This design was run with a modified .lib file in place of the original IHP SG13G2 PDK's. Gate delays, capacitances and power were changed (see the excerpt below), so these are not the results of the original IHP SG13G2. The PDK's .lef, .gds and wire RC files are unchanged.

File: src/rtl/hitmem_comb_sched.sv
// hitmem_comb_sched
// Walks every one-hit-per-layer combination of a loaded road across NLAYERS
// hitmem instances in odometer order (layer 0 fastest). It drives the
// per-layer next/rewind strobes, tags the hitmem read data with valid/last
// RD_LAT cycles later, and finally clears the memories. An empty layer
// always reports last, so it behaves as a wildcard that never advances.
//
// Ports
//   clock, reset          system clock, async active-high reset
//   start                 begin a walk (ignored while busy)
//   abort                 stop the walk, flush the output pipe, clear memories
//   ready                 downstream credit for one combination
//   hm_last, hm_empty     per-layer position/empty status from the hitmems
//   hm_next, hm_rewind    per-layer advance / rewind-to-0 strobes
//   hm_clear              one-cycle clear of all hitmem counters
//   comb_valid, comb_last qualifiers aligned with the hitmem dout bus
//   comb_count            combinations issued in the current road
//   busy, done            walk in progress / end-of-road pulse
//   truncated             sticky: the combination cap was hit this road
//
// state  | meaning
// IDLE   | waiting for start
// REWIND | rewind every layer to position 0
// SETTLE | let hm_last reflect the new positions
// EMIT   | wait for ready, then issue one combination and advance
// DRAIN  | let the final combination leave the output pipe
// CLEAR  | clear the memories and pulse done

module hitmem_comb_sched #(
   parameter int NLAYERS  = 6,
   parameter int RD_LAT   = 2,
   parameter int CNT_W    = 16,
   parameter int MAX_COMB = 4096
) (
   input  logic               clock,
   input  logic               reset,
   input  logic               start,
   input  logic               abort,
   input  logic               ready,
   input  logic [NLAYERS-1:0] hm_last,
   input  logic [NLAYERS-1:0] hm_empty,
   output logic [NLAYERS-1:0] hm_next,
   output logic [NLAYERS-1:0] hm_rewind,
   output logic               hm_clear,
   output logic               comb_valid,
   output logic               comb_last,
   output logic [CNT_W-1:0]   comb_count,
   output logic               busy,
   output logic               done,
   output logic               truncated
);

   localparam logic [2:0] S_IDLE   = 3'd0;
   localparam logic [2:0] S_REWIND = 3'd1;
   localparam logic [2:0] S_SETTLE = 3'd2;
   localparam logic [2:0] S_EMIT   = 3'd3;
   localparam logic [2:0] S_DRAIN  = 3'd4;
   localparam logic [2:0] S_CLEAR  = 3'd5;

   localparam int DRAIN_W = $clog2(RD_LAT + 1);
   // One extra bit so a cap equal to 2**CNT_W is still representable.
   localparam logic [CNT_W:0] CAP = (CNT_W + 1)'(MAX_COMB);

   logic [2:0]         state, state_nxt;
   logic [RD_LAT-1:0]  pipe_v, pipe_l;
   logic [DRAIN_W-1:0] drain_cnt;
   logic [NLAYERS-1:0] adv_sel, below_mask;
   logic [CNT_W-1:0]   count_inc;
   logic               adv_found, cap_hit, issue, issue_last, advance, kill;

   // Lowest layer whose last is low: isolate the lowest set bit of ~hm_last
   // (-(~x) == x + 1). Every layer below it wraps back to position 0.
   assign adv_sel    = ~hm_last & (hm_last + NLAYERS'(1));
   assign below_mask = adv_sel - NLAYERS'(1);
   assign adv_found  = |adv_sel;

   assign count_inc  = (&comb_count) ? comb_count : comb_count + CNT_W'(1);
   assign cap_hit    = {1'b0, count_inc} >= CAP;

   assign kill       = abort && (state != S_IDLE) && (state != S_CLEAR);
   assign issue      = (state == S_EMIT) && ready && !abort;
   assign advance    = issue && adv_found && !cap_hit;
   assign issue_last = issue && !advance;

   assign hm_next    = advance ? adv_sel : '0;
   assign hm_rewind  = (state == S_REWIND) ? '1 : (advance ? below_mask : '0);

   assign hm_clear   = (state == S_CLEAR);
   assign done       = (state == S_CLEAR);
   assign busy       = (state != S_IDLE);
   assign comb_valid = pipe_v[RD_LAT-1];
   assign comb_last  = pipe_l[RD_LAT-1];

   always_comb begin
      state_nxt = state;
      case (state)
         S_IDLE:   if (start) state_nxt = S_REWIND;
         S_REWIND: state_nxt = S_SETTLE;
         S_SETTLE: state_nxt = (&hm_empty) ? S_CLEAR : S_EMIT;
         S_EMIT:   if (issue) state_nxt = issue_last ? S_DRAIN : S_SETTLE;
         S_DRAIN:  if (drain_cnt == '0) state_nxt = S_CLEAR;
         S_CLEAR:  state_nxt = S_IDLE;
         default:  state_nxt = S_IDLE;
      endcase
      if (kill) state_nxt = S_CLEAR;
   end

   always_ff @(posedge clock or posedge reset) begin
      if (reset) begin
         state      <= S_IDLE;
         pipe_v     <= '0;
         pipe_l     <= '0;
         drain_cnt  <= '0;
         comb_count <= '0;
         truncated  <= 1'b0;
      end else begin
         state <= state_nxt;

         // Abort drops anything still in flight so nothing valid follows it.
         if (kill) begin
            pipe_v <= '0;
            pipe_l <= '0;
         end else begin
            pipe_v <= (pipe_v << 1) | RD_LAT'(issue);
            pipe_l <= (pipe_l << 1) | RD_LAT'(issue_last);
         end

         if (state == S_IDLE && start) begin
            comb_count <= '0;
            truncated  <= 1'b0;
         end else if (issue) begin
            comb_count <= count_inc;
            if (cap_hit) truncated <= 1'b1;
         end

         if (issue_last)
            drain_cnt <= DRAIN_W'(RD_LAT - 1);
         else if (state == S_DRAIN && drain_cnt != '0)
            drain_cnt <= drain_cnt - DRAIN_W'(1);
      end
   end

endmodule
File: config.mk
export PLATFORM = ihp-sg13g2
export DESIGN_NAME = hitmem_comb_sched
export DESIGN_NICKNAME = d
export VERILOG_FILES = /design/src/rtl/hitmem_comb_sched.sv
export SDC_FILE = /design/constraint.sdc
export NUM_CORES = 1
export LEC_CHECK = 0
export BUFFER_PORTS_ARGS = -buffer_cell sg13g2_buf_2
export CAP_MARGIN = 10
export CORE_MARGIN = 24
export CORE_UTILIZATION = 45
export CTS_CLUSTER_DIAMETER = 120
export DETAILED_ROUTE_END_ITERATION = 10
export LIB_FILES = /design/modified/sg13g2_stdcell_typ_1p20V_25C.lib
export PLACE_DENSITY_LB_ADDON = 0.05
export SLEW_MARGIN = 10
export SYNTH_ARGS = -nofsm -noshare
export SYNTH_HDL_FRONTEND = slang
export SYNTH_SLANG_ARGS = --single-unit
export TNS_END_PERCENT = 100
File: constraint.sdc
create_clock -name clock -period 1.4 [get_ports clock]
set_clock_uncertainty 0.2 [all_clocks]
set_input_delay 0.07 -clock clock [delete_from_list [all_inputs] [get_ports clock]]
set_output_delay 0.07 -clock clock [all_outputs]
set_load 0.01 [all_outputs]
File: ihp-sg13g2_excerpts/config.mk
# From ihp-sg13g2/config.mk (excerpt)
# A value set with ?= is a default, which the design's own settings replace.
export DONT_USE_CELLS += \
sg13g2_lgcp_1 \
sg13g2_sighold \
sg13g2_slgcp_1 \
sg13g2_dfrbp_2
export MIN_ROUTING_LAYER    ?= Metal2
export MAX_ROUTING_LAYER    ?= Metal5
File: ihp-sg13g2_excerpts/tech.lef
# From ihp-sg13g2/lef/sg13g2_tech.lef (excerpt)
LAYER Metal1
  TYPE ROUTING ;
  DIRECTION HORIZONTAL ;
  PITCH 0.42 ;
  WIDTH 0.16 ;
END Metal1
LAYER Metal2
  TYPE ROUTING ;
  DIRECTION VERTICAL ;
  PITCH 0.48 ;
  WIDTH 0.20 ;
END Metal2
LAYER Metal3
  TYPE ROUTING ;
  DIRECTION HORIZONTAL ;
  PITCH 0.42 ;
  WIDTH 0.20 ;
END Metal3
LAYER Metal4
  TYPE ROUTING ;
  DIRECTION VERTICAL ;
  PITCH 0.48 ;
  WIDTH 0.20 ;
END Metal4
LAYER Metal5
  TYPE ROUTING ;
  DIRECTION HORIZONTAL ;
  PITCH 0.42 ;
  WIDTH 0.20 ;
END Metal5
# From ihp-sg13g2/lef/sg13g2_stdcell.lef (excerpt)
SITE CoreSite
  CLASS CORE ;
  SIZE 0.48 BY 3.78 ;
END CoreSite
File: ihp-sg13g2_excerpts/setRC.tcl
# From ihp-sg13g2/setRC.tcl (excerpt)
# Resistance in kohm and capacitance in pF, per um of wire. Final timing uses extracted values instead.
set_layer_rc -layer Metal2 -resistance 2.53519E-03 -capacitance 1.69121E-04
set_layer_rc -layer Metal3 -resistance 1.54329E-03 -capacitance 1.82832E-04
set_layer_rc -layer Metal4 -resistance 6.31424E-04 -capacitance 1.66454E-04
set_layer_rc -layer Metal5 -resistance 6.84051E-04 -capacitance 8.57431E-05
set_wire_rc -signal -resistance 2.07259E-03 -capacitance 1.73072E-04
set_wire_rc -clock -resistance 2.48603E-03 -capacitance 1.44812E-04
File: ihp-sg13g2_excerpts/modified/cells.lib
/* modified .lib: these are not the original PDK's values */
/* Excerpt of the modified library that the flow read. It holds, for a selection of cell families,
   the type with the most instances after synthesis (run 1). Some cells of the worst setup path
   after layout (run 1) are included. Delay tables are given for some arcs of that path, cut to the
   rows and columns near its slews and loads. Further tables are examples, with their first few
   index points only. Other cells, attributes and tables are omitted. */
/* /design/modified/sg13g2_stdcell_typ_1p20V_25C.lib (modified) */
library (sg13g2_stdcell_typ_1p20V_25C) {
  delay_model : table_lookup;
  capacitive_load_unit (1,pf);
  leakage_power_unit : "1pW";
  time_unit : "1ns";
  voltage_unit : "1V";
  nom_voltage : 1.2;
  power_lut_template (POWER_7x7ds1) {
    variable_1 : input_transition_time;
    variable_2 : total_output_net_capacitance;
  }
  lu_table_template (TIMING_DELAY_7x7ds1) {
    variable_1 : input_net_transition;
    variable_2 : total_output_net_capacitance;
  }
  power_lut_template (passive_POWER_7x1ds1) {
    variable_1 : input_transition_time;
  }
  cell (sg13g2_a21oi_1) {
    area : 9.072;
    cell_leakage_power : 81.2787;
    pin (Y) {
      direction : "output";
      function : "!((A1*A2)+B1)";
      timing () {
        related_pin : "A1";
        timing_sense : negative_unate;
        timing_type : combinational;
        cell_rise (TIMING_DELAY_7x7ds1) {
          index_1 ("0.0186, 0.0966, 0.174");
          index_2 ("0.001, 0.0234, 0.039");
          values ( \
            "0.0539467, 0.205508, 0.309046", \
            "0.083545, 0.242836, 0.346862", \
            "0.0997471, 0.27422, 0.379569" \
          );
        }
      }
    }
    pin (A1) {
      direction : "input";
      capacitance : 0.00259197;
    }
    pin (A2) {
      direction : "input";
      capacitance : 0.00262256;
    }
    pin (B1) {
      direction : "input";
      capacitance : 0.00247533;
    }
  }
  cell (sg13g2_and4_1) {
    area : 14.5152;
    cell_leakage_power : 71.3972;
    pin (X) {
      direction : "output";
      function : "(A*B*C*D)";
      timing () {
        related_pin : "A";
        timing_sense : positive_unate;
        timing_type : combinational;
        cell_rise (TIMING_DELAY_7x7ds1) {
          index_1 ("0.0186, 0.0966");
          index_2 ("0.001, 0.0234, 0.039");
          values ( \
            "0.0876129, 0.15142, 0.186508", \
            "0.110772, 0.175108, 0.210133" \
          );
        }
      }
      internal_power () {
        related_pin : "D";
        rise_power (POWER_7x7ds1) {
          index_1 ("0.0186, 0.0966, 0.174");
          index_2 ("0.001, 0.0234, 0.039");
          values ( \
            "0.0150524, 0.0154066, 0.0154627", \
            "0.0147597, 0.0152051, 0.0152482", \
            "0.0147527, 0.0150178, 0.0150946" \
          );
        }
      }
    }
    pin (A) {
      direction : "input";
      capacitance : 0.00227498;
    }
    pin (B) {
      direction : "input";
      capacitance : 0.00239596;
    }
    pin (C) {
      direction : "input";
      capacitance : 0.00239154;
    }
    pin (D) {
      direction : "input";
      capacitance : 0.00239918;
    }
  }
  cell (sg13g2_buf_1) {
    area : 7.2576;
    cell_leakage_power : 73.9124;
    pin (X) {
      direction : "output";
      function : "A";
    }
    pin (A) {
      direction : "input";
      capacitance : 0.00199178;
    }
  }
  cell (sg13g2_buf_2) {
    area : 9.072;
    pin (X) {
      direction : "output";
      function : "A";
      timing () {
        related_pin : "A";
        timing_sense : positive_unate;
        timing_type : combinational;
        cell_fall (TIMING_DELAY_7x7ds1) {
          index_1 ("0.0186, 0.0966");
          index_2 ("0.001, 0.0468");
          values ( \
            "0.0500591, 0.100506", \
            "0.0798095, 0.131322" \
          );
        }
      }
    }
    pin (A) {
      direction : "input";
      capacitance : 0.00230495;
    }
  }
  cell (sg13g2_dfrbpq_1) {
    area : 48.9888;
    cell_leakage_power : 326.73;
    pin (Q) {
      direction : "output";
      function : "IQ";
      timing () {
        related_pin : "CLK";
        timing_sense : non_unate;
        timing_type : rising_edge;
        cell_rise (TIMING_DELAY_7x7ds1) {
          index_1 ("0.0186, 0.0966, 0.174");
          index_2 ("0.001, 0.0234");
          values ( \
            "0.107855, 0.152874", \
            "0.133779, 0.179194", \
            "0.151491, 0.196822" \
          );
        }
      }
    }
    pin (CLK) {
      direction : "input";
      capacitance : 0.00332362;
      internal_power () {
        rise_power (passive_POWER_7x1ds1) {
          index_1 ("0.0186, 0.0966");
          values ( \
            "0.00872697, 0.0084218" \
          );
        }
      }
    }
    pin (D) {
      direction : "input";
      capacitance : 0.00170354;
    }
    pin (RESET_B) {
      direction : "input";
      capacitance : 0.00610399;
    }
    ff (IQ,IQN) {
      clear : "RESET_B'";
      clocked_on : "CLK";
      next_state : "D";
    }
  }
  cell (sg13g2_inv_1) {
    area : 5.4432;
    cell_leakage_power : 34.6518;
    pin (Y) {
      direction : "output";
      function : "!(A)";
    }
    pin (A) {
      direction : "input";
      capacitance : 0.00298215;
    }
  }
  cell (sg13g2_inv_8) {
    area : 18.144;
    pin (Y) {
      direction : "output";
      function : "!(A)";
      timing () {
        related_pin : "A";
        timing_sense : negative_unate;
        timing_type : combinational;
        cell_rise (TIMING_DELAY_7x7ds1) {
          index_1 ("0.0186, 0.0966, 0.174");
          index_2 ("0.001, 0.1872");
          values ( \
            "0.0155151, 0.0803965", \
            "0.0285471, 0.120664", \
            "0.0347731, 0.15263" \
          );
        }
      }
    }
    pin (A) {
      direction : "input";
      capacitance : 0.0233487;
    }
  }
  cell (sg13g2_mux2_1) {
    area : 18.144;
    cell_leakage_power : 110.853;
    pin (X) {
      direction : "output";
      function : "(!S*A0)+(S*A1)";
      timing () {
        related_pin : "A0";
        timing_sense : positive_unate;
        timing_type : combinational;
        cell_rise (TIMING_DELAY_7x7ds1) {
          index_1 ("0.0186, 0.0966, 0.174");
          index_2 ("0.001, 0.0234, 0.039");
          values ( \
            "0.0489904, 0.092782, 0.120308", \
            "0.0710123, 0.11501, 0.142596", \
            "0.0859981, 0.13055, 0.158224" \
          );
        }
      }
    }
    pin (A0) {
      direction : "input";
      capacitance : 0.0025303;
    }
    pin (A1) {
      direction : "input";
      capacitance : 0.002625;
    }
    pin (S) {
      direction : "input";
      capacitance : 0.00459578;
    }
  }
  cell (sg13g2_nand2_1) {
    area : 7.2576;
    cell_leakage_power : 47.9349;
    pin (Y) {
      direction : "output";
      function : "!(A*B)";
    }
    pin (A) {
      direction : "input";
      capacitance : 0.00259734;
    }
    pin (B) {
      direction : "input";
      capacitance : 0.00268031;
    }
  }
  cell (sg13g2_nand3_1) {
    area : 9.072;
    pin (Y) {
      direction : "output";
      function : "!(A*B*C)";
      timing () {
        related_pin : "A";
        timing_sense : negative_unate;
        timing_type : combinational;
        cell_fall (TIMING_DELAY_7x7ds1) {
          index_1 ("0.0186, 0.0966, 0.174");
          index_2 ("0.001, 0.0234, 0.039");
          values ( \
            "0.0307507, 0.12617, 0.191314", \
            "0.0485944, 0.151957, 0.217472", \
            "0.0599432, 0.17663, 0.243442" \
          );
        }
      }
    }
    pin (A) {
      direction : "input";
      capacitance : 0.00259179;
    }
    pin (B) {
      direction : "input";
      capacitance : 0.00270854;
    }
    pin (C) {
      direction : "input";
      capacitance : 0.00268125;
    }
  }
  cell (sg13g2_nor3_1) {
    area : 9.072;
    cell_leakage_power : 68.4606;
    pin (Y) {
      direction : "output";
      function : "!(A+B+C)";
      timing () {
        related_pin : "A";
        timing_sense : negative_unate;
        timing_type : combinational;
        cell_rise (TIMING_DELAY_7x7ds1) {
          index_1 ("0.0186, 0.0966, 0.174");
          index_2 ("0.001, 0.0234, 0.039");
          values ( \
            "0.0522013, 0.187409, 0.280257", \
            "0.0695912, 0.206029, 0.299167", \
            "0.0801523, 0.220784, 0.314068" \
          );
        }
      }
    }
    pin (A) {
      direction : "input";
      capacitance : 0.00295076;
    }
    pin (B) {
      direction : "input";
      capacitance : 0.00296181;
    }
    pin (C) {
      direction : "input";
      capacitance : 0.00284078;
    }
  }
  cell (sg13g2_o21ai_1) {
    area : 9.072;
    cell_leakage_power : 81.0496;
    pin (Y) {
      direction : "output";
      function : "!((A1+A2)*B1)";
      timing () {
        related_pin : "A2";
        timing_sense : negative_unate;
        timing_type : combinational;
        cell_rise (TIMING_DELAY_7x7ds1) {
          index_1 ("0.0186, 0.0966, 0.174");
          index_2 ("0.001, 0.0234, 0.039");
          values ( \
            "0.0479567, 0.177418, 0.265464", \
            "0.0720759, 0.206633, 0.294967", \
            "0.0890044, 0.235172, 0.323865" \
          );
        }
      }
      internal_power () {
        related_pin : "B1";
        rise_power (POWER_7x7ds1) {
          index_1 ("0.0186, 0.0966");
          index_2 ("0.001, 0.0234, 0.039");
          values ( \
            "0.00134639, 0.00175468, 0.00174862", \
            "0.00122446, 0.00156704, 0.00159802" \
          );
        }
      }
    }
    pin (A1) {
      direction : "input";
      capacitance : 0.0028321;
    }
    pin (A2) {
      direction : "input";
      capacitance : 0.0028061;
    }
    pin (B1) {
      direction : "input";
      capacitance : 0.00269609;
    }
  }
  cell (sg13g2_or2_1) {
    area : 9.072;
    cell_leakage_power : 43.6601;
    pin (X) {
      direction : "output";
      function : "(A+B)";
    }
    pin (A) {
      direction : "input";
      capacitance : 0.00311063;
    }
    pin (B) {
      direction : "input";
      capacitance : 0.00289437;
    }
  }
  cell (sg13g2_or2_2) {
    area : 10.8864;
    pin (X) {
      direction : "output";
      function : "(A+B)";
      timing () {
        related_pin : "A";
        timing_sense : positive_unate;
        timing_type : combinational;
        cell_fall (TIMING_DELAY_7x7ds1) {
          index_1 ("0.0186, 0.0966, 0.174");
          index_2 ("0.001, 0.0468, 0.078");
          values ( \
            "0.113335, 0.187077, 0.222412", \
            "0.142151, 0.216384, 0.252037", \
            "0.164416, 0.239663, 0.275453" \
          );
        }
      }
    }
    pin (A) {
      direction : "input";
      capacitance : 0.00309467;
    }
    pin (B) {
      direction : "input";
      capacitance : 0.00287737;
    }
  }
  cell (sg13g2_xor2_1) {
    area : 14.5152;
    cell_leakage_power : 73.9268;
    pin (X) {
      direction : "output";
      function : "(A^B)";
      timing () {
        related_pin : "A";
        timing_sense : non_unate;
        timing_type : combinational;
        cell_rise (TIMING_DELAY_7x7ds1) {
          index_1 ("0.0186, 0.0966");
          index_2 ("0.001, 0.0234");
          values ( \
            "0.0393466, 0.127747", \
            "0.0585175, 0.149924" \
          );
        }
      }
    }
    pin (A) {
      direction : "input";
      capacitance : 0.00591763;
    }
    pin (B) {
      direction : "input";
      capacitance : 0.00528968;
    }
  }
}
Results with the modified .lib:
# Cells and area after synthesis (run 1), for the excerpt's cell types
# synth_cell_usage
cell_type	n	total_area_um2
dfrbpq_1	26	1273.7
nand2_1	16	116.1
o21ai_1	15	136.1
inv_1	15	81.6
nor3_1	14	127.0
and4_1	10	145.2
a21oi_1	9	81.6
nand3_1	9	81.6
buf_1	5	36.3
or2_1	4	36.3
buf_2	2	18.1
inv_8	1	18.1
mux2_1	1	18.1
xor2_1	1	14.5
or2_2	1	10.9
other types (19)	66	789.2
all cells	195	2984.6

# Slew, load and delay along the final worst setup path (run 1)
# Loads are pin plus wire capacitance. Wire resistance can move a delay away from a plain table lookup.
# layout_launch
path_kind	in2out
input_arrival_ns	0.0700
# layout_path_arcs
cell_type	pins	edge_in_out	input_wire_delay_ns	in_slew_ns	load_pF	arc_delay_ns	out_arrival_ns
dlygate4sd3_1	A -> X	fall -> fall	0.0001	0.0001	0.0064	0.3014	0.3715
buf_4	A -> X	fall -> fall	0.0001	0.0379	0.0292	0.0747	0.4464
nand3b_1	A_N -> Y	fall -> fall	0.0004	0.0297	0.0067	0.0809	0.5276
or2_2	A -> X	fall -> fall	0.0000	0.0568	0.0315	0.1764	0.7041
inv_8	A -> Y	fall -> rise	0.0004	0.0714	0.0208	0.0332	0.7377
nand3_1	A -> Y	rise -> fall	0.0002	0.0256	0.0054	0.0511	0.7890
buf_2	A -> X	fall -> fall	0.0000	0.0502	0.0300	0.0939	0.8829
o21ai_1	A2 -> Y	fall -> rise	0.0007	0.0478	0.0044	0.0771	0.9606
buf_2	A -> X	rise -> rise	0.0000	0.0694	0.0139	0.0823	1.0430
# layout_capture
arrival_time_ns	1.0432
required_time_ns	1.1300
path_slack_ns	0.0868

Results with the modified .lib:
==> reports/qor.log, run 1 <==
INFO  outcome        outcome=finished, final reports clean
INFO  setup_path     worst_path_most_repeated_cell=sg13g2_buf_2
INFO  logic_synthesis synth-seq-area-share=42.7%
INFO  power          vdd.ir_drop.worst=0.00370V
INFO  floorplanning  start_util=48.7%
INFO  floorplanning  well_tap_count=0
INFO  clock_tree     root_driver=sg13g2_buf_4
INFO  logic_synthesis syn-instance-count=195
INFO  placed_design  gp_congestion=0.568
INFO  setup_path     crit_path_end_kind=primary output
INFO  detailed_routing detail-route-antenna-nets=0
INFO  power          p_per_area=536nW/um^2
INFO  power          cellLeakagePower=87.0nW
INFO  global_routing globalRouteOverflowTotal=0
INFO  layout         final_cell_area=3600squm
INFO  job            maxCapViolCount=0
INFO  layout         area_delta_synth_final=20.7%
INFO  timing         hold_viol_final=0
INFO  layout         postLayoutCoreUtil=58.7%
INFO  clock_tree     cts_tree=built
INFO  setup_path     critical_path.cell_chain=dlygate4sd3_1, buf_4, nand3b_1, or2_2, inv_8, nand3_1, buf_2, o21ai_1, buf_2
INFO  floorplanning  placement_rows=20
INFO  placed_design  place_hpwl=5630um
INFO  floorplanning  i_o_pin_count=51
INFO  logic_synthesis synthesis.nets=212
INFO  power          finalPower=1.93mW
INFO  clock_tree     numCtsBuffers=5
INFO  detailed_routing metal3_length=3170um
INFO  logic_synthesis synth-main-ff-cell=sg13g2_dfrbpq_1
INFO  layout         most_common_cell_after_layout_fill_and_taps_aside=sg13g2_buf_2
INFO  timing         post-route-min-period=1.31ns
INFO  global_routing pin_count_of_the_biggest_net_entering_global_routing=9
INFO  setup_path     timing.critical_path.fanout_max=8
INFO  clock_tree     htreeDepth=2
INFO  detailed_routing drt_first_pass_iters=4
INFO  floorplanning  die_area=16800squm
INFO  clock_tree     source_to_sink_clock_delay_at_the_later_pin_of_the_worst_skew_pair=0.15ns
INFO  setup_path     worstPathRequired=1.13ns
INFO  timing         timing_worst_slew_pin_value=0.270ns
INFO  placed_design  post-place-ws=0.209ns
INFO  setup_path     worstSetupStartpointType=input port
INFO  timing         relSlewSlack=89.2%
INFO  detailed_routing dr_wl_metal4=151um
INFO  placed_design  placement.cell_area=3400squm
INFO  setup_path     critPathSlowestCell=sg13g2_dlygate4sd3_1
INFO  detailed_routing routedWlPerCell=26.7um
INFO  detailed_routing ratio_of_routed_vias_to_standard_cells=6.36
INFO  timing         finalMaxSlewViolations=0
INFO  global_routing track_usage=5.82%
INFO  logic_synthesis postSynthRegisterBits=26
INFO  global_routing grt_pass1_wl=10800um
INFO  clock_tree     clk_path_buf_depth=2
INFO  setup_path     critical_path_class=in -> out
INFO  global_routing grt_pass1_vias=1676
INFO  floorplanning  core=6130squm
INFO  layout         finish.net_count=278
INFO  logic_synthesis syn_avg_cell_area=15.3squm
INFO  logic_synthesis cell_area_after_synthesis=2980squm
INFO  logic_synthesis yosysWarnings=1
INFO  logic_synthesis synth.distinct_cells=34
INFO  timing         share_of_the_cycle_needed_by_the_critical_path_after_routing=93.8%
INFO  clock_tree     cts.reportedPaths.clkPinSlew=0.04ns
INFO  detailed_routing detail_route.iter0.violations=94
INFO  timing         final_critical_path_setup_slack=0.0868ns
INFO  detailed_routing vias=1660
INFO  placed_design  portBuffers=50
INFO  layout         antenna_cells=0
INFO  detailed_routing wl_metal2=3620um
INFO  layout         layout-drive-gt1-share=26.4%
INFO  setup_path     worst_path_largest_cell_delay=0.30ns
INFO  detailed_routing routed_wirelength=6960um
INFO  detailed_routing drc_errors=0
INFO  clock_tree     clkSinkCount=26
INFO  timing         drv_fanout=0
INFO  floorplanning  chipHeight=129um
INFO  layout         layout_common_cells=sg13g2_buf_2, sg13g2_dfrbpq_1, sg13g2_nand2_1
INFO  hold_path      classification_of_the_worst_slack_hold_path=reg -> reg
INFO  setup_path     crit_arrival=1.04ns
INFO  timing         report.final.setup_viol=0
INFO  global_routing grt_antenna_before_repair=0
INFO  timing         clock.fmax=762MHz
INFO  floorplanning  die_wd=129um
[cells in the mapped netlist, drive strengths merged, types with 2 or more instances]
library cell	number	area share (%)
dfrbpq	26	43
inv	16	3.3
nand2	16	3.9
o21ai	15	4.6
nor3	14	4.3
a21oi	11	3.7
and4	10	4.9
buf	9	4.1
nand3	9	2.7
nor2	9	2.3
a221oi	8	3.9
and2	7	2.1
nand4	7	2.6
nor2b	7	2.2
nor4	6	2.9
or2	5	1.6
and3	4	1.7
nand2b	4	1.2
a22oi	3	1.1
nand3b	3	1.3
or4	2	0.97
[state kept, by name (all words and copies together) (netlist names)]
name,cells
comb_count,16
pipe_v,2
state,3
truncated,1
pipe_l,2
drain_cnt,2
[stage by stage]
step,hold slack [ns],setup TNS (ns),instances
floorplan,-0.0396,0,195
global placement,-0.0269,0,248
detailed placement,-0.0214,0,248
CTS,0.00209,0,259
global route,0.0224,-0.00447,261
finish,0.00321,0,261
[kinds of logic (layout without fill, tap and decap cells)]
logic type,Yosys count,in the layout,share of synthesized area [%]
compound gates,38,38,13.7
xor+xnor,1,1,0.486
buf+inv,25,91,7.48
mux,1,1,0.608
simple gates,104,104,35.1
flops,26,26,42.7
[metal layers]
| layer | up-vias | share of wire (%) | GRT usage, % |
|---|---|---|---|
| Metal5 | - | 0.27 | 0 |
| Metal4 | 2 | 2.2 | 0.0568 |
| Metal1 | 865 | - | - |
| Metal3 | 24 | 46 | 9.30 |
| Metal2 | 769 | 52 | 14.5 |
[area by class of cell]
cell class	count	area (sq um)
fill	346	2530
multi-input combinational	144	1500
sequential	26	1270
timing repair buffer	68	630
clock buffer	7	102
inverter	16	99.8
[repair_timing]
item | CTS | global route
endpoints found under the hold margin | 6 | 0
resized for setup | 0 | 5
endpoints found under the setup margin | 0 | 10
setup buffers | 0 | 2
hold buffers | 4 | 0
[worst paths after layout]
check / from / end / slack [ns] / cells after the start
min: drain_cnt[1] / drain_cnt[1] / 0.003 / 2
max in group asynchronous: reset / comb_count[2] / 0.69 / 3
max: abort / hm_rewind[3] / 0.09 / 9
max reg2reg: comb_count[0] / comb_count[12] / 0.20 / 4
min in group asynchronous: reset / comb_count[14] / 0.05 / 2
min reg2reg: drain_cnt[1] / drain_cnt[1] / 0.003 / 2
[critical path: cells and delay by family]
| kind | cells | cell delay (ns) |
|---|---|---|
| buf+inv | 5 | 0.57 |
| simple gates | 3 | 0.31 |
| compound gates | 1 | 0.08 |
[report_power, final]
part,internal (mW),switching (mW)
Sequential,0.865,0.0398
Combinational,0.292,0.354
Clock,0.213,0.166
Total,1.37,0.559
Note: power is estimated with default switching activity, not from simulation.
==> run 2: changes to the inputs <==
--- a/config.mk
+++ b/config.mk
@@ -5,6 +5,8 @@
 export SDC_FILE = /design/constraint.sdc
 export NUM_CORES = 1
 export LEC_CHECK = 0
+export ABC_AREA = 1
+export ABC_CLOCK_PERIOD_IN_PS = 1400
 export BUFFER_PORTS_ARGS = -buffer_cell sg13g2_buf_2
 export CAP_MARGIN = 10
 export CORE_MARGIN = 24
Results with the modified .lib:
==> reports/qor.log, run 2 <==
INFO  clock_tree     cts_tree=built [unchanged]
INFO  layout         multiInputGateArea=1220squm [was 1500 sq um]
INFO  power          p_per_area=569nW/um^2 [was 536 nW/um^2]
INFO  global_routing grt_pass1_vias=1608 [was 1676]
INFO  timing         share_of_the_cycle_needed_by_the_critical_path_after_routing=103% [was 93.8%]
INFO  detailed_routing detail-route-antenna-nets=0 [unchanged]
INFO  layout         fillers=353 [was 346]
INFO  logic_synthesis synth_area_leaders=sg13g2_dfrbpq_1, sg13g2_o21ai_1, sg13g2_inv_1 [was sg13g2_dfrbpq_1, sg13g2_and4_1, sg13g2_o21ai_1]
INFO  layout         layout-drive-gt1-share=27.0% [was 26.4%]
INFO  clock_tree     root_driver=sg13g2_buf_4 [unchanged]
INFO  layout         most_flops_register=comb_count [unchanged]
INFO  setup_path     crit_path_end_kind=primary output [unchanged]
INFO  power          power_switching=615uW [was 559 uW]
INFO  clock_tree     htreeDepth=2 [unchanged]
INFO  logic_synthesis yosys.area.top_type=sg13g2_dfrbpq_1 [unchanged]
INFO  timing         relSlewSlack=91.3% [was 89.2%]
INFO  layout         final_cell_area=3730squm [was 3600 sq um]
INFO  timing         timing_worst_slew_pin_value=0.219ns [was 0.270 ns]
INFO  setup_path     worstSetupStartpointType=register [was input port]
INFO  logic_synthesis yosysTopAreaCellShare=46.3% [was 42.7%]
INFO  setup_path     critical_path_class=reg -> out [was in -> out]
INFO  logic_synthesis synth.distinct_cells=23 [was 34]
INFO  setup_path     crit_arrival=1.17ns [was 1.04 ns]
INFO  power          seq_power_share=46.5% [was 46.9%]
INFO  setup_path     worst_path_bufs_invs=3 [was 5]
INFO  detailed_routing detail_route.iter0.violations=74 [was 94]
INFO  detailed_routing dr_wl_metal4=158um [was 151 um]
INFO  setup_path     path_depth=12 [was 9]
INFO  placed_design  place_hpwl=4810um [was 5630 um]
INFO  logic_synthesis synthesis.nets=227 [was 212]
INFO  outcome        outcome=complete, but fails checks [was finished, final reports clean]
INFO  clock_tree     clk_path_buf_depth=2 [unchanged]
INFO  detailed_routing highest_metal_layer_with_signal_wires=Metal4 [was Metal5]
INFO  timing         finalMaxSlewViolations=0 [unchanged]
INFO  timing         tns=-0.194ns [was 0 ns]
INFO  global_routing globalRouteOverflowTotal=0 [unchanged]
INFO  logic_synthesis synth-main-ff-cell=sg13g2_dfrbpq_1 [unchanged]
INFO  detailed_routing wl_metal2=4130um [was 3620 um]
INFO  global_routing track_usage=5.62% [was 5.82%]
INFO  layout         largest_register_ff_count=16 [unchanged]
INFO  clock_tree     cts.reportedPaths.clkPinSlew=0.04ns [about the same]
INFO  layout         finalNonFillerCells=307 [was 261]
INFO  placed_design  placement.cell_area=3260squm [was 3400 sq um]
INFO  detailed_routing routed_wirelength=6570um [was 6960 um]
INFO  hold_path      classification_of_the_worst_slack_hold_path=in -> reg [was reg -> reg]
INFO  logic_synthesis synth_most_common_cell=sg13g2_inv_1 [was sg13g2_dfrbpq_1]
INFO  floorplanning  core=5880squm [was 6130 sq um]
INFO  layout         biggestRegsByFlops=comb_count: 16 flops, state: 3 flops [unchanged]
INFO  clock_tree     source_to_sink_clock_delay_at_the_later_pin_of_the_worst_skew_pair=0.16ns [was 0.15 ns]
INFO  power          p_sw_share=29.0% [about the same]
INFO  setup_path     regToRegSetupSlack=0.01ns [was 0.20 ns]
INFO  detailed_routing routedWlPerCell=21.4um [was 26.7 um]
INFO  placed_design  gp_congestion=0.481 [was 0.568]
INFO  timing         final_critical_path_setup_slack=-0.0390ns [was 0.0868 ns]
INFO  floorplanning  well_tap_count=0 [unchanged]
INFO  logic_synthesis cell_area_after_synthesis=2750squm [was 2980 sq um]
INFO  logic_synthesis synth_common_cells=sg13g2_inv_1, sg13g2_o21ai_1, sg13g2_nand2_1 [was sg13g2_dfrbpq_1, sg13g2_nand2_1, sg13g2_inv_1, sg13g2_o21ai_1, sg13g2_nor3_1]
INFO  floorplanning  chipHeight=126um [was 129 um]
INFO  power          p_clk_share=18.2% [was 19.6%]
INFO  global_routing grt_antenna_before_repair=0 [unchanged]
INFO  global_routing pin_count_of_the_biggest_net_entering_global_routing=9 [unchanged]
INFO  hold_path      worst_hold_path_cell_count=5 [was 2]
INFO  floorplanning  die_area=15900squm [was 16800 sq um]
INFO  floorplanning  placement_rows=20 [unchanged]
INFO  detailed_routing drc_errors=0 [unchanged]
INFO  detailed_routing drt_first_pass_iters=4 [unchanged]
INFO  timing         hold_viol_final=0 [unchanged]
INFO  placed_design  portBuffers=50 [unchanged]
INFO  layout         layout_common_cells=sg13g2_buf_2, sg13g2_inv_1, sg13g2_o21ai_1, sg13g2_buf_1, sg13g2_nand2_1 [was sg13g2_buf_2, sg13g2_dfrbpq_1, sg13g2_nand2_1]
INFO  placed_design  dp_cells=268 [was 248]
INFO  floorplanning  i_o_pin_count=51 [unchanged]
INFO  setup_path     worst_path_most_repeated_cell=sg13g2_nand4_1 [was sg13g2_buf_2]
INFO  layout         most_common_cell_after_layout_fill_and_taps_aside=sg13g2_buf_2 [unchanged]
INFO  detailed_routing vias=1612 [was 1660]
INFO  power          finalPower=2.12mW [was 1.93 mW]
INFO  outcome        violations=setup timing
INFO  timing         drv_fanout=0 [unchanged]
INFO  power          combinationalPowerShare=35.3% [was 33.5%]
INFO  layout         postLayoutCoreUtil=63.4% [was 58.7%]
INFO  logic_synthesis synth-seq-area-share=46.3% [was 42.7%]
INFO  job            maxCapViolCount=0 [unchanged]
INFO  setup_path     worstPathRequired=1.13ns [about the same]
INFO  logic_synthesis yosysWarnings=1 [unchanged]
INFO  timing         post-route-min-period=1.44ns [was 1.31 ns]
INFO  timing         rsz0062_at_grt=true
INFO  setup_path     critPathSlowestCell=sg13g2_dfrbpq_2 [was sg13g2_dlygate4sd3_1]
INFO  power          vdd.ir_drop.worst=0.00364V [was 0.00370 V]
INFO  floorplanning  die_wd=126um [was 129 um]
INFO  clock_tree     clkSinkCount=26 [unchanged]
INFO  layout         finish.net_count=324 [was 278]
INFO  setup_path     worst_r2r_path_depth=18 [was 4]
INFO  global_routing grt_pass1_wl=10100um [was 10800 um]
INFO  layout         area.sequential=1280squm [was 1270 sq um]
INFO  clock_tree     numCtsBuffers=5 [unchanged]
INFO  setup_path     worst_path_largest_cell_delay=0.14ns [was 0.30 ns]
INFO  logic_synthesis syn_avg_cell_area=13.1squm [was 15.3 sq um]
INFO  detailed_routing metal3_length=2280um [was 3170 um]
INFO  floorplanning  start_util=46.8% [was 48.7%]
INFO  setup_path     cpLargestDelayFamily=simple AND/OR/NAND/NOR gates [was buffers and inverters]
INFO  power          cellLeakagePower=77.5nW [was 87.0 nW]
INFO  timing         report.final.setup_viol=8 [was 0]
INFO  timing         clock.fmax=695MHz [was 762 MHz]
INFO  setup_path     critical_path.cell_chain=inv_4, nor3_2, nand4_1, nor3_2, nand4_1, buf_2, xnor2_1, nand3_1, nor2b_2, nand4_1, nor2_1, buf_2 [was dlygate4sd3_1, buf_4, nand3b_1, or2_2, inv_8, nand3_1, buf_2, o21ai_1, buf_2]
INFO  layout         antenna_cells=0 [unchanged]
INFO  setup_path     timing.critical_path.fanout_max=6 [was 8]
INFO  layout         area_delta_synth_final=35.6% [was 20.7%]
INFO  logic_synthesis postSynthRegisterBits=26 [unchanged]
INFO  logic_synthesis syn-instance-count=210 [was 195]
INFO  detailed_routing ratio_of_routed_vias_to_standard_cells=5.25 [was 6.36]
INFO  power          internal_power=1.50mW [was 1.37 mW]
-- run 2: changes by cell type in the layout (fill, tap and decap cells not counted), moves of 4 or more --
cell,change
sg13g2_nand2_1,+9
sg13g2_and4_1,-10
sg13g2_inv_1,+26
sg13g2_nor2_1,+16
sg13g2_dfrbpq_2,+4
sg13g2_buf_1,+22
sg13g2_and2_1,-6
sg13g2_dfrbpq_1,-4
sg13g2_o21ai_1,+19
sg13g2_a221oi_1,-7
sg13g2_nand2_2,+5
sg13g2_nor3_1,-10
-- run 2: layout make-up --
cell class,count,share of cell area (%)
clock buffers,7,2.73
multi-input cells,135,32.7
inverters,44,6.86
repair buffers,95,23.3
flip-flops and latches,26,34.4
-- run 2: final timing paths --
check,end,from
min reg2reg,drain_cnt[1],drain_cnt[1]
max,hm_next[4],comb_count[2]
max reg2reg,truncated,comb_count[2]
min in group asynchronous,comb_count[5],reset
max in group asynchronous,state[0],reset
min,state[2],hm_empty[4]
-- run 2: through the flow --
stage          setup slack [ns]  hold slack, ns
5_1_grt                  -0.178          0.0240
4_1_cts                 -0.0566         0.00212
3_3_place_gp             0.0730         -0.0306
3_5_place_dp             0.0329         -0.0298
6_report                -0.0390         0.00580
2_1_floorplan            0.0961         -0.0360
-- run 2: timing repair --
action,in CTS,in global routing
endpoints found under the setup margin,11,18
cloned,0,0
endpoints found under the hold margin,6,0
hold buffers,6,0
pin swaps,5,4
setup buffers,25,7
resized for setup,12,11
-- run 2: cell families (layout without fill, tap and decap cells) --
| kind of cell | Yosys count | count (layout) | share of synthesized area (%) |
|---|---|---|---|
| and+or+nand+nor | 90 | 90 | 27.6 |
| buffers and inverters | 49 | 146 | 10.4 |
| AOI/OAI and AO/OA | 42 | 42 | 14.2 |
| DFF | 26 | 26 | 46.3 |
| xor gates and xnor gates | 3 | 3 | 1.58 |
-- run 2: power groups by stage --
stage                     clock network, mW  registers [mW]  logic [mW]
final                                 0.386           0.987       0.747
after global routing                  0.427           0.993       0.841
after CTS                             0.396           0.984       0.716
after detailed placement                  0           0.997       0.651
after global placement                    0           0.996       0.654
after floorplan                           0            1.00       0.358
-- run 2: worst min-delay path: cells and delay by family --
kind / cells / cell delay (ns)
AOI/OAI and AO/OA: 1 / 0.12
and+or+nand+nor: 3 / 0.10
buffers and inverters: 1 / 0.05
-- run 2: layer usage --
layer   vias to the layer above  global-route usage (%)
Metal2                      706                    16.0
Metal4                        0                       0
Metal3                       35                    7.53
Metal5                        -                       0
Metal1                      871                       -
==> run 3: changes to the inputs <==
--- a/config.mk
+++ b/config.mk
@@ -10,7 +10,8 @@
 export BUFFER_PORTS_ARGS = -buffer_cell sg13g2_buf_2
 export CAP_MARGIN = 10
 export CORE_MARGIN = 24
-export CORE_UTILIZATION = 45
+export CORE_UTILIZATION = 30
+export CTS_BUF_LIST = sg13g2_buf_4 sg13g2_buf_8
 export CTS_CLUSTER_DIAMETER = 120
 export DETAILED_ROUTE_END_ITERATION = 10
 export LIB_FILES = /design/modified/sg13g2_stdcell_typ_1p20V_25C.lib
Results with the modified .lib:
==> reports/qor.log, run 3 (same netlist as run 2, synthesis figures left out) <==
INFO  global_routing pin_count_of_the_biggest_net_entering_global_routing=9 [unchanged]
INFO  floorplanning  well_tap_count=0 [unchanged]
INFO  global_routing track_usage=4.96% [was 5.62%]
INFO  layout         antenna_cells=0 [unchanged]
INFO  outcome        outcome=complete, but fails checks [unchanged]
INFO  clock_tree     htreeDepth=2 [unchanged]
INFO  power          p_per_area=529nW/um^2 [was 569 nW/um^2]
INFO  layout         layout_common_cells=sg13g2_buf_2, sg13g2_buf_1, sg13g2_inv_1 [was sg13g2_buf_2, sg13g2_inv_1, sg13g2_o21ai_1, sg13g2_buf_1, sg13g2_nand2_1]
INFO  global_routing globalRouteOverflowTotal=0 [unchanged]
INFO  layout         largest_register_ff_count=16 [unchanged]
INFO  power          cellLeakagePower=149nW [was 77.5 nW]
INFO  layout         most_flops_register=comb_count [unchanged]
INFO  setup_path     worstPathRequired=1.13ns [about the same]
INFO  clock_tree     root_driver=sg13g2_buf_4 [unchanged]
INFO  clock_tree     source_to_sink_clock_delay_at_the_later_pin_of_the_worst_skew_pair=0.16ns [about the same]
INFO  floorplanning  die_area=20700squm [was 15900 sq um]
INFO  timing         final_critical_path_setup_slack=-0.0294ns [was -0.0390 ns]
INFO  clock_tree     clk_path_buf_depth=2 [unchanged]
INFO  floorplanning  i_o_pin_count=51 [unchanged]
INFO  power          p_sw_share=29.4% [was 29.0%]
INFO  layout         area_delta_synth_final=44.7% [was 35.6%]
INFO  detailed_routing ratio_of_routed_vias_to_standard_cells=4.96 [was 5.25]
INFO  placed_design  gp_congestion=0.533 [was 0.481]
INFO  layout         layout-drive-gt1-share=25.8% [was 27.0%]
INFO  setup_path     worstSetupStartpointType=register [unchanged]
INFO  placed_design  portBuffers=50 [unchanged]
INFO  timing         post-route-min-period=1.43ns [was 1.44 ns]
INFO  detailed_routing drc_errors=0 [unchanged]
INFO  detailed_routing vias=1652 [was 1612]
INFO  global_routing grt_pass1_vias=1792 [was 1608]
INFO  layout         fillers=578 [was 353]
INFO  placed_design  post-place-ws=0.0116ns [was 0.0329 ns]
INFO  layout         finish.net_count=350 [was 324]
INFO  power          p_clk_share=18.7% [was 18.2%]
INFO  timing         drv_fanout=0 [unchanged]
INFO  power          seq_power_share=46.9% [was 46.5%]
INFO  floorplanning  placement_rows=24 [was 20]
INFO  setup_path     crit_arrival=1.16ns [was 1.17 ns]
INFO  outcome        violations=setup timing [unchanged]
INFO  detailed_routing drt_first_pass_iters=4 [unchanged]
INFO  floorplanning  start_util=31.7% [was 46.8%]
INFO  floorplanning  die_wd=144um [was 126 um]
INFO  detailed_routing routed_wirelength=7080um [was 6570 um]
INFO  floorplanning  core=8670squm [was 5880 sq um]
INFO  timing         hold_viol_final=0 [unchanged]
INFO  timing         clock.fmax=700MHz [was 695 MHz]
INFO  timing         share_of_the_cycle_needed_by_the_critical_path_after_routing=102% [was 103%]
INFO  clock_tree     clkSinkCount=26 [unchanged]
INFO  global_routing grt_antenna_before_repair=0 [unchanged]
INFO  hold_path      classification_of_the_worst_slack_hold_path=in -> reg [unchanged]
INFO  clock_tree     numCtsBuffers=5 [unchanged]
INFO  timing         relSlewSlack=90.7% [was 91.3%]
INFO  power          vdd.ir_drop.worst=0.00347V [was 0.00364 V]
INFO  placed_design  dp_cells=268 [unchanged]
INFO  job            maxCapViolCount=0 [unchanged]
INFO  detailed_routing detail_route.iter0.violations=116 [was 74]
INFO  timing         timing_worst_slew_pin_value=0.233ns [was 0.219 ns]
INFO  power          power_switching=619uW [was 615 uW]
INFO  timing         report.final.setup_viol=8 [unchanged]
INFO  detailed_routing routedWlPerCell=21.3um [was 21.4 um]
INFO  timing         finalMaxSlewViolations=0 [unchanged]
INFO  layout         biggestRegsByFlops=comb_count: 16 flops, state: 3 flops [unchanged]
INFO  power          internal_power=1.49mW [was 1.50 mW]
INFO  layout         finalNonFillerCells=333 [was 307]
INFO  timing         rsz0062_at_grt=true [unchanged]
INFO  setup_path     critical_path_class=reg -> out [unchanged]
INFO  layout         most_common_cell_after_layout_fill_and_taps_aside=sg13g2_buf_2 [unchanged]
INFO  clock_tree     cts_tree=built [unchanged]
INFO  global_routing grt_pass1_wl=11300um [was 10100 um]
INFO  clock_tree     cts.reportedPaths.clkPinSlew=0.05ns [was 0.04 ns]
INFO  detailed_routing detail-route-antenna-nets=0 [unchanged]
INFO  power          combinationalPowerShare=34.4% [was 35.3%]
INFO  placed_design  place_hpwl=5120um [was 4810 um]
INFO  setup_path     timing.critical_path.fanout_max=7 [was 6]
INFO  setup_path     crit_path_end_kind=primary output [unchanged]
INFO  floorplanning  chipHeight=144um [was 126 um]
[run 3: changes by cell type in the layout (fill, tap and decap cells not counted), sizes merged]
cell         delta
buf            +21
dlygate4sd3     +5
[run 3: path summary, 6_finish.rpt]
path                                from  cells after the start  slack [ns]             end
min in group asynchronous          reset                      3        0.29   comb_count[4]
max in group asynchronous          reset                      4        0.43  comb_count[12]
setup reg to reg           comb_count[1]                     12        0.08  comb_count[12]
hold reg to reg             drain_cnt[1]                      2        0.01    drain_cnt[1]
hold / removal                     ready                      4       0.002   comb_count[2]
setup / recovery           comb_count[1]                     14       -0.03    hm_rewind[2]
[run 3: final cells by class]
type                       instances  area (sq um)  area share (%)
clock buffer                       7           102            2.55
multi-input combinational        135          1220            30.7
timing repair buffer             121          1110            27.9
sequential                        26          1280            32.2
inverter                          44           265            6.65
[run 3: power groups by stage]
stage / Combinational [mW] / Sequential [mW] / Clock (mW)
detailed placement: 0.652 / 1.00 / 0
floorplan: 0.358 / 1.00 / 0
finish: 0.724 / 0.988 / 0.394
global placement: 0.658 / 0.999 / 0
CTS: 0.737 / 0.987 / 0.407
global route: 0.819 / 0.996 / 0.433
[run 3: metrics by stage]
stage	setup TNS [ns]	util (%)	total power [mW]	hold WS, ns	instance area (sq um)
2_1_floorplan	0	-	1.36	-0.0360	2750
3_3_place_gp	0	37.6	1.66	-0.0314	3260
3_5_place_dp	0	37.6	1.65	-0.0308	3260
4_1_cts	-0.370	46.3	2.13	0.00494	4010
5_1_grt	-1.34	45.9	2.25	0.0191	3980
6_report	-0.153	45.9	2.11	0.00169	3980
[run 3: critical path, stage by stage (launching register included)]
cell	delay, ns
sg13g2_dfrbpq_2	0.14
sg13g2_nand2_2	0.04
sg13g2_nor3_2	0.05
sg13g2_nand4_1	0.10
sg13g2_nor3_2	0.08
sg13g2_nand4_1	0.11
sg13g2_buf_2	0.09
sg13g2_nor3_2	0.05
sg13g2_nand3_1	0.07
sg13g2_nand3_1	0.05
sg13g2_nor2b_2	0.03
sg13g2_buf_1	0.05
sg13g2_nand3_1	0.03
sg13g2_nand2_1	0.03
sg13g2_buf_2	0.07
[run 3: repair_timing]
item                                   in CTS  in global routing
gates resized for setup                    16                 10
pin swaps                                   7                  7
setup endpoints to repair                  11                 27
endpoints found under the hold margin      11                  0
setup buffers                              59                  7
hold buffers                               11                  0
[run 3: routing by layer]
layer / global-route usage, % / vias up / routed length, um
Metal5: 0 / - / 0
Metal4: 0.114 / 0 / 102
Metal3: 7.69 / 19 / 3060
Metal2: 12.6 / 707 / 3920
Metal1: - / 926 / -
